## src/rtl/sseg_pkg.sv

```systemverilog
// Shared types and constants for the 7-segment scan multiplexer.
package sseg_pkg;

  typedef enum logic [1:0] {
    IDLE = 2'd0,
    LIT  = 2'd1,
    GAP  = 2'd2
  } state_t;

  // Common-anode display: a high anode is dark, a high dp is unlit.
  localparam logic ANODES_OFF = 1'b1;
  localparam logic DP_OFF     = 1'b1;

  typedef logic [3:0] nibble;

endpackage

```

## src/rtl/sseg_slot_timer.sv

```systemverilog
// Slot duration counter: counts 0..last and flags the terminal count.
// The owner clears it on every state change; it never wraps on its own.
module sseg_slot_timer #(
  parameter int W = 2
) (
  input  logic         clk,
  input  logic         reset,
  input  logic         clear,
  input  logic [W-1:0] last,
  output logic         done
);

  logic [W-1:0] count;

  always_ff @(posedge clk or posedge reset) begin
    if (reset) begin
      count <= '0;
    end else if (clear) begin
      count <= '0;
    end else if (!done) begin
      count <= count + 1'b1;
    end
  end

  assign done = (count == last);

endmodule

```

## src/rtl/sseg_scan_mux.sv

```systemverilog
// Time-multiplexed scan driver for an N-digit common-anode 7-segment display.
// Optional leading-zero blanking is enabled by defining LEADING_ZERO_BLANK_EN.
module sseg_scan_mux
  import sseg_pkg::*;
#(
  parameter int N_DIGITS         = 4,
  parameter int CYCLES_PER_DIGIT = 50000,
  parameter int GAP_CYCLES       = 8
) (
  input  logic                        clk,
  input  logic                        reset,
  input  logic                        enable,
  input  logic                        load,
  input  logic [4*N_DIGITS-1:0]       data_in,
  input  logic [N_DIGITS-1:0]         dp_in,
  output nibble                       hex,
  output logic                        dp,
  output logic [N_DIGITS-1:0]         an,
  output logic [$clog2(N_DIGITS)-1:0] digit_idx,
  output logic                        frame_tick
);

  localparam int IW   = $clog2(N_DIGITS);
  localparam int MAXC = (CYCLES_PER_DIGIT > GAP_CYCLES) ? CYCLES_PER_DIGIT : GAP_CYCLES;
  localparam int CW   = ($clog2(MAXC) < 1) ? 1 : $clog2(MAXC);

  state_t                state, state_nx;
  logic [IW-1:0]         idx, idx_nx;
  logic                  boundary;
  logic                  timer_clear, timer_done;
  logic [CW-1:0]         timer_last;
  logic [4*N_DIGITS-1:0] act_data, act_data_nx, sh_data;
  logic [N_DIGITS-1:0]   act_dp, act_dp_nx, sh_dp;
  logic                  pending, apply;
  logic                  blank;
  logic [N_DIGITS-1:0]   an_lit;

  assign timer_last  = (state == GAP) ? CW'(GAP_CYCLES - 1) : CW'(CYCLES_PER_DIGIT - 1);
  assign timer_clear = (state_nx != state) || (state_nx == IDLE);

  sseg_slot_timer #(.W(CW)) u_timer (
    .clk   (clk),
    .reset (reset),
    .clear (timer_clear),
    .last  (timer_last),
    .done  (timer_done)
  );

  always_comb begin
    state_nx = state;
    idx_nx   = idx;
    boundary = 1'b0;
    if (!enable) begin
      state_nx = IDLE;
      idx_nx   = '0;
    end else begin
      case (state)
        IDLE: state_nx = LIT;
        LIT:  if (timer_done) state_nx = GAP;
        GAP: begin
          if (timer_done) begin
            state_nx = LIT;
            if (idx == IW'(N_DIGITS - 1)) begin
              idx_nx   = '0;
              boundary = 1'b1;
            end else begin
              idx_nx = idx + 1'b1;
            end
          end
        end
        default: begin
          state_nx = IDLE;
          idx_nx   = '0;
        end
      endcase
    end
  end

  // Shadow reaches the active buffer only at a frame boundary or while dark,
  // so a frame never mixes old and new digits.
  assign apply       = pending && ((state == IDLE) || boundary);
  assign act_data_nx = apply ? sh_data : act_data;
  assign act_dp_nx   = apply ? sh_dp : act_dp;

  always_comb begin
    blank = 1'b0;
`ifdef LEADING_ZERO_BLANK_EN
    begin
      logic higher_zero;
      higher_zero = 1'b1;
      for (int k = N_DIGITS - 1; k >= 1; k--) begin
        higher_zero = higher_zero && (act_data_nx[4*k +: 4] == 4'h0) && !act_dp_nx[k];
        if (k == int'(idx_nx)) blank = higher_zero;
      end
    end
`endif
  end

  always_comb begin
    an_lit         = {N_DIGITS{ANODES_OFF}};
    an_lit[idx_nx] = ~ANODES_OFF;
  end

  always_ff @(posedge clk or posedge reset) begin
    if (reset) begin
      state    <= IDLE;
      idx      <= '0;
      act_data <= '0;
      act_dp   <= '0;
      sh_data  <= '0;
      sh_dp    <= '0;
      pending  <= 1'b0;
    end else begin
      state    <= state_nx;
      idx      <= idx_nx;
      act_data <= act_data_nx;
      act_dp   <= act_dp_nx;
      if (load) begin
        sh_data <= data_in;
        sh_dp   <= dp_in;
        pending <= 1'b1;
      end else if (apply) begin
        pending <= 1'b0;
      end
    end
  end

  // Outputs are registered from next-state values so they line up with the state.
  always_ff @(posedge clk or posedge reset) begin
    if (reset) begin
      an         <= {N_DIGITS{ANODES_OFF}};
      hex        <= '0;
      dp         <= DP_OFF;
      frame_tick <= 1'b0;
    end else begin
      frame_tick <= boundary;
      if (state_nx == LIT) begin
        hex <= act_data_nx[{idx_nx, 2'b00} +: 4];
        dp  <= ~act_dp_nx[idx_nx];
        an  <= blank ? {N_DIGITS{ANODES_OFF}} : an_lit;
      end else begin
        an <= {N_DIGITS{ANODES_OFF}};
      end
    end
  end

  assign digit_idx = idx;

endmodule
```

## config.mk

```make
export PLATFORM = asap7
export DESIGN_NAME = sseg_scan_mux
export DESIGN_NICKNAME = d
export VERILOG_FILES = /design/src/rtl/sseg_pkg.sv /design/src/rtl/sseg_slot_timer.sv /design/src/rtl/sseg_scan_mux.sv
export SDC_FILE = /design/constraint.sdc
export NUM_CORES = 1
export LEC_CHECK = 0
export BUFFER_PORTS_ARGS = -buffer_cell BUFx2_ASAP7_75t_R
export CORE_ASPECT_RATIO = 1.1
export CORE_MARGIN = 1
export CORE_UTILIZATION = 55
export CORNER = WC
export CTS_CLUSTER_SIZE = 8
export DETAILED_ROUTE_END_ITERATION = 6
export PLACE_DENSITY = 0.8
export SYNTH_ARGS = -nofsm -noshare
export SYNTH_HDL_FRONTEND = slang
export SYNTH_SLANG_ARGS = --single-unit
export TNS_END_PERCENT = 100
```

## constraint.sdc

```tcl
# times in ps, capacitances in fF
create_clock -name clk -period 850 [get_ports clk]
set_input_delay 42.5 -clock clk [delete_from_list [all_inputs] [get_ports clk]]
set_output_delay 42.5 -clock clk [all_outputs]
set_load 1 [all_outputs]
```

==> out/metrics.cfg, run 1 <==
[floorplan]
rows = 37
die-area_sq_um = 138
core_area_sq_um = 92.2
initial_core_util = 0.569
ios = 36
die_x_microns = 11.3
die_h_microns = 12.2

[worst_setup_path]
ff2ff_path_depth = 9
cp.required_ps = 915
worst-path-buf-inv = 1
r2r_end = dp
crit_type = reg -> reg
path_max_fanout = 11
r2r_start = u_timer.count[9]
crit_path_start_kind = register
crit_path_top_delay_cell = DFFASRHQNx1
worstPathArrival_ps = 742
cpPeakStageDelay_ps = 124
worstPathCellList = OR5x1, AOI211x1, NOR3x1, OR3x1, NAND2x2, INVx3, OA211x2, AO21x1, AOI221x1
end_kind = register
rrSetupSlack_ps = 173
critical-path-top-delay-family = simple AND/OR/NAND/NOR gates

[timing]
slew_headroom = 0.215
tightest_slew_ps = 251
fmax_ghz = 1.48
holdWs_ps = 8.42
tns_ps = 0
maxSlewViolCount = 0
hold_viol = 0
rsz0062_at_grt = no
post-route-period-util = 0.796
finClkSkew_ps = 9.91
setup_viol = 0
worst_slack_ps = 173
min_period_ps = 677

[logic_synthesis]
yosys.area_share.simple = 0.206
ys_types = 33
netlist.top_cell.by_area = DFFASRHQNx1
synth_fa_ha_area_frac = 0
synth_commonest_cells = DFFASRHQNx1 (71), NAND2x1 (41), INVx1 (36)
synth-seq-area-share = 0.513
ys.flop_type = DFFASRHQNx1
ys_warn_count = 1
syn_avg_cell_area_sq_um = 0.155
synth_compound_area_frac = 0.213
synth-seq-cells = 71
netlist_instances = 338
yosys-top-cells-area = DFFASRHQNx1 (51%), NAND2x1 (6.8%), OA21x2 (6.6%)
yosysMostFrequentCell = DFFASRHQNx1
synth-xor-area-share = 0.00611
synth-async-reset-ratio = 1.00
synthesis.area_sq_um = 52.5
synth_comb_area_leader = compound AO/OA/AOI/OAI gates
yosys.area.top_type_share = 0.513

[drt]
vias = 3558
vias_per_cell = 6.34
wl_microns = 926
ant_nets = 0
first_pass_iters = 3
drc = 0
drt_iter0_drc = 135
wl_per_cell_microns = 1.65

[grt]
use_m4 = 0.0244
grt.m3_usage = 0.164
grt_pass1_wl_microns = 1540
m2_usage = 0.211
grt_max_degree = 46
busiest_layer = M2
overflow = 0
grt_pass1_vias = 3312
track_usage = 0.0867

[final_layout]
diodes = 0
area_delta_synth_final_pct = 21.8
layout-drive-gt1-share = 0.361
final_nets = 506
fin_area_sq_um = 63.9

[cts]
insertion_delay_ps = 100
clk_path_buf_depth = 2
htreeDepth = 3
clock_sinks = 71
cts_buffers = 9
clock-root-buffer = BUFx2
clkTransAtPathRegs_ps = 56
cts_tree = built

[placement]
placed_area_sq_um = 59.0
numPortBuffers = 35
gp_congestion = 0.569
preCtsSetupSlack_ps = 188
dp.final_hpwl_microns = 660

[pwr]
peakVddDrop_v = 0.000781
p_leak_nw = 585
power.density_mw_per_mm2 = 2290

[min_path]
hold_path.class = in -> async

[outcome]
status = completed

[flow_run]
max_cap_viol_count = 0

[cell families after synthesis]
family                    count (synthesis)
and+or+nand+nor                         114
AOI/OAI and AO/OA                        94
DFF                                      71
buffers and inverters                    56
xor gates and xnor gates                  2
other                                     1
[report_power, final]
group | total, mW | internal, mW | switching, mW
Combinational | 0.0267 | 0.0125 | 0.0138
Clock | 0.0470 | 0.0181 | 0.0289
Sequential | 0.0724 | 0.0681 | 0.00412
[sequential cells by signal, indices dropped and copies added, names as in the netlist, 2 cells and up]
name	flops
act_dp	4
sh_data	16
state	2
an	4
sh_dp	4
digit_idx	2
hex	4
act_data	16
u_timer.count	16
[placed cells by master (no fill, tap or decap), types with 6 or more instances in the layout]
master / n
OA211x2: 16
OR2x2: 8
AOI21x1: 15
NAND2x1: 41
TIEHIx1: 71
INVx1: 34
OAI21x1: 7
BUFx2: 90
AND2x2: 14
AND4x1: 6
NOR3x1: 6
OA21x2: 34
AND3x1: 18
DFFASRHQNx1: 71
OR3x1: 8
[worst reg2reg max path, stage by stage, from the launching register on]
cell	delay, ps
DFFASRHQNx1	124
OR5x1	99
AOI211x1	72
NOR3x1	45
OR3x1	86
NAND2x2	67
INVx3	30
OA211x2	62
AO21x1	36
AOI221x1	23
[routing by layer]
layer  vias up  routed length, microns
M7           -                       0
M6           0                       0
M5           0                      25
M4          22                      86
M3         190                     451
M2        1966                     361
M1        1380                       -
[worst max-delay path by stage]
| stage | cells past startpoint | end | slack (ps) | from |
|---|---|---|---|---|
| after global routing | 9 | dp | 139 | u_timer.count[9] |
| after detailed placement | 9 | dp | 188 | u_timer.count[9] |
| final | 9 | dp | 173 | u_timer.count[9] |
| after CTS | 9 | dp | 175 | u_timer.count[9] |
| after floorplan | 8 | u_timer.count[15] | 258 | u_timer.count[3] |
| after global placement | 9 | dp | 202 | u_timer.count[6] |
[what timing repair did]
action / in CTS / in global routing
hold endpoints to repair: 61 / 0
gates resized for setup: 0 / 0
setup buffers: 0 / 0
hold buffers: 44 / 0
endpoints found under the setup margin: 0 / 0
[final cells by class]
| type | count | area, sq um |
|---|---|---|
| flip-flops and latches | 71 | 26.9 |
| multi-input cells | 210 | 22.3 |
| well taps | 74 | 2.16 |
| inverters | 38 | 1.75 |
| repair buffers | 81 | 5.90 |
| clock buffers | 11 | 1.04 |
| fillers | 465 | 28.4 |
| clock inverters | 5 | 0.671 |
| tie cells | 71 | 3.11 |
[metrics by stage]
step                      total power [mW]  std cells   util
final                                0.146        561  0.692
after global routing                 0.151        561  0.692
after CTS                            0.146        561  0.692
after detailed placement            0.0982        501  0.639
after global placement              0.0977        501  0.639
after floorplan                     0.0935        408      -
No activity file was read; power rests on OpenSTA's default activity.
==> run 2: changes to the inputs <==
- ABC_AREA: not set -> 1
- CORE_UTILIZATION: 55 -> 54
- PLACE_DENSITY: 0.8 -> 0.82
- clock period: 850 -> 560 ps (I/O delays scaled with it)
==> out/metrics.cfg, run 2 <==
[cts]
cts_buffers = 9
clock_sinks = 71
clock-root-buffer = BUFx2
htreeDepth = 3
insertion_delay_ps = 104
clk_path_buf_depth = 2
cts_tree = built
post_cts_resized = 0
clkTransAtPathRegs_ps = 62

[pwr]
peakVddDrop_v = 0.00110
p_leak_nw = 635
p_sw_mw = 0.0799
swShare = 0.354
internal_power_mw = 0.145
p_clk_frac = 0.323
p_comb_frac = 0.214
power.density_mw_per_mm2 = 3250
p_seq_frac = 0.463

[timing]
worst_slack_ps = 19.8
rsz0062_at_grt = yes
finClkSkew_ps = 11.2
post-route-period-util = 0.965
setup_viol = 0
min_period_ps = 540
holdWs_ps = 12.1
fmax_ghz = 1.85
hold_viol = 0
slew_headroom = 0.171
maxSlewViolCount = 0
tightest_slew_ps = 265

[worst_setup_path]
worstPathArrival_ps = 617
cp.required_ps = 637
r2r_end = hex[3]
ff2ff_path_depth = 12
cpMostUsedCell = AOI21x1
end_kind = register
rrSetupSlack_ps = 20
cpPeakStageDelay_ps = 132
path_max_fanout = 23
crit_path_top_delay_cell = DFFASRHQNx1
worstPathCellList = NOR2x2, AND2x4, AOI21x1, NOR2x1, NAND3x1, AOI21x1, BUFx6f, INVx2, AND2x2, OAI21x1, AOI21x1, AOI21x1
crit_type = reg -> reg
crit_path_start_kind = register
r2r_start = u_timer.count[9]

[final_layout]
top_regs = act_data x16, sh_data x16, u_timer.count x16
final_nets = 592
layout-drive-gt1-share = 0.298
fin_area_sq_um = 69.5
mostFrequentLayoutCell = BUFx2
final.fill_count = 479
area_delta_synth_final_pct = 25.6
diodes = 0
mostFrequentLayoutCells = BUFx2 (122), DFFASRHQNx1 (71), TIEHIx1 (71)

[drt]
wl_microns = 985
wl_m3_microns = 533
drt_iter0_drc = 54
ant_nets = 0
first_pass_iters = 4
wl_m2_microns = 332
vias_per_cell = 5.88
wl_per_cell_microns = 1.51
drc = 0
route.m4.wl_microns = 91
vias = 3828

[floorplan]
rows = 39
core_area_sq_um = 101
die_h_microns = 12.6
die-area_sq_um = 147
initial_core_util = 0.547
ios = 36
die_x_microns = 11.7

[logic_synthesis]
yosys.area.top_type_share = 0.486
ys.flop_type = DFFASRHQNx1
synth_commonest_cells = DFFASRHQNx1 (71), NAND2x1 (55), INVx1 (50)
synth-seq-area-share = 0.486
yosys.area_share.simple = 0.265
ys_warn_count = 1
synth_fa_ha_area_frac = 0
synth_compound_area_frac = 0.176
yosysMostFrequentCell = DFFASRHQNx1
yosys-top-cells-area = DFFASRHQNx1 (49%), NAND2x1 (8.7%), NOR2x1 (7.6%)
synth-async-reset-ratio = 1.00
ys_types = 28
netlist.top_cell.by_area = DFFASRHQNx1
synthesis.area_sq_um = 55.4
synth-xor-area-share = 0
synth-seq-cells = 71
syn_avg_cell_area_sq_um = 0.143
netlist_instances = 386
synth_comb_area_leader = simple AND/OR/NAND/NOR gates

[grt]
use_m4 = 0.0276
overflow = 0
grt_pass1_wl_microns = 1680
grt_max_degree = 44
busiest_layer = M3
grt_pass1_vias = 3722
m2_usage = 0.184
track_usage = 0.0874
grt.m3_usage = 0.185

[min_path]
hold_path.class = in -> async

[placement]
dp.final_hpwl_microns = 692
numPortBuffers = 35
gp_congestion = 0.538
preCtsSetupSlack_ps = 28.8
placed_area_sq_um = 62.8

[outcome]
status = completed

[flow_run]
max_cap_viol_count = 0

==> run 2: kinds of logic after synthesis <==
family / count (synthesis)
flip-flops: 71
buffers and inverters: 70
AO/OA/AOI/OAI: 92
other: 1
AND/OR/NAND/NOR: 152
==> run 2: power groups by stage <==
| stage | Combinational [mW] | Clock [mW] | Sequential [mW] |
|---|---|---|---|
| 3_5_place_dp | 0.0408 | 0 | 0.107 |
| 2_1_floorplan | 0.0347 | 0 | 0.107 |
| 4_1_cts | 0.0479 | 0.0733 | 0.105 |
| 5_1_grt | 0.0513 | 0.0773 | 0.105 |
| 6_report | 0.0484 | 0.0729 | 0.105 |
| 3_3_place_gp | 0.0401 | 0 | 0.107 |
==> run 2: critical path: cells and delay by family, from the launching register on <==
family / cells / cell delay (ps)
compound gates: 5 / 112
buf+inv: 2 / 97
simple gates: 5 / 166
flops: 1 / 132
==> run 2: layout make-up <==
class,count,area (sq um),share of cell area
Sequential cell,71,26.9,0.387
Multi-Input combinational cell,244,24.4,0.351
Timing Repair Buffer,115,8.53,0.123
Tie cell,71,3.11,0.0447
Inverter,56,2.57,0.0369
Tap cell,78,2.27,0.0327
Clock buffer,10,0.860,0.0124
Clock inverter,6,0.846,0.0122
==> run 2: repair_timing <==
item / in CTS / in global routing
hold buffers: 63 / 1
setup endpoints to repair: 0 / 4
setup buffers: 0 / 5
hold endpoints to repair: 63 / 1
==> run 2: worst max-delay path by stage <==
stage                                 start  endpoint  slack, ps  cells after the start
after floorplan                    state[1]    hex[0]         67                     12
after global placement             state[1]    hex[1]         39                     12
after detailed placement  u_timer.count[14]    hex[3]         29                     12
after CTS                 u_timer.count[14]        dp         18                     12
after global routing       u_timer.count[6]        dp       -0.6                     12
final                      u_timer.count[9]    hex[3]         20                     12
==> run 2: layer usage <==
metal | vias to the layer above | part of all wire
M7 | - | 0
M2 | 2095 | 0.34
M4 | 28 | 0.092
M6 | 0 | 0
M3 | 204 | 0.54
M5 | 0 | 0.027
M1 | 1501 | -
==> run 2: metrics by stage <==
step                total power, mW  setup TNS [ps]   util  cells
finish                        0.226               0  0.687    651
global route                  0.234          -0.606  0.687    651
CTS                           0.226               0  0.683    645
detailed placement            0.148               0  0.620    566
global placement              0.147               0  0.620    566
floorplan                     0.141               0      -    456
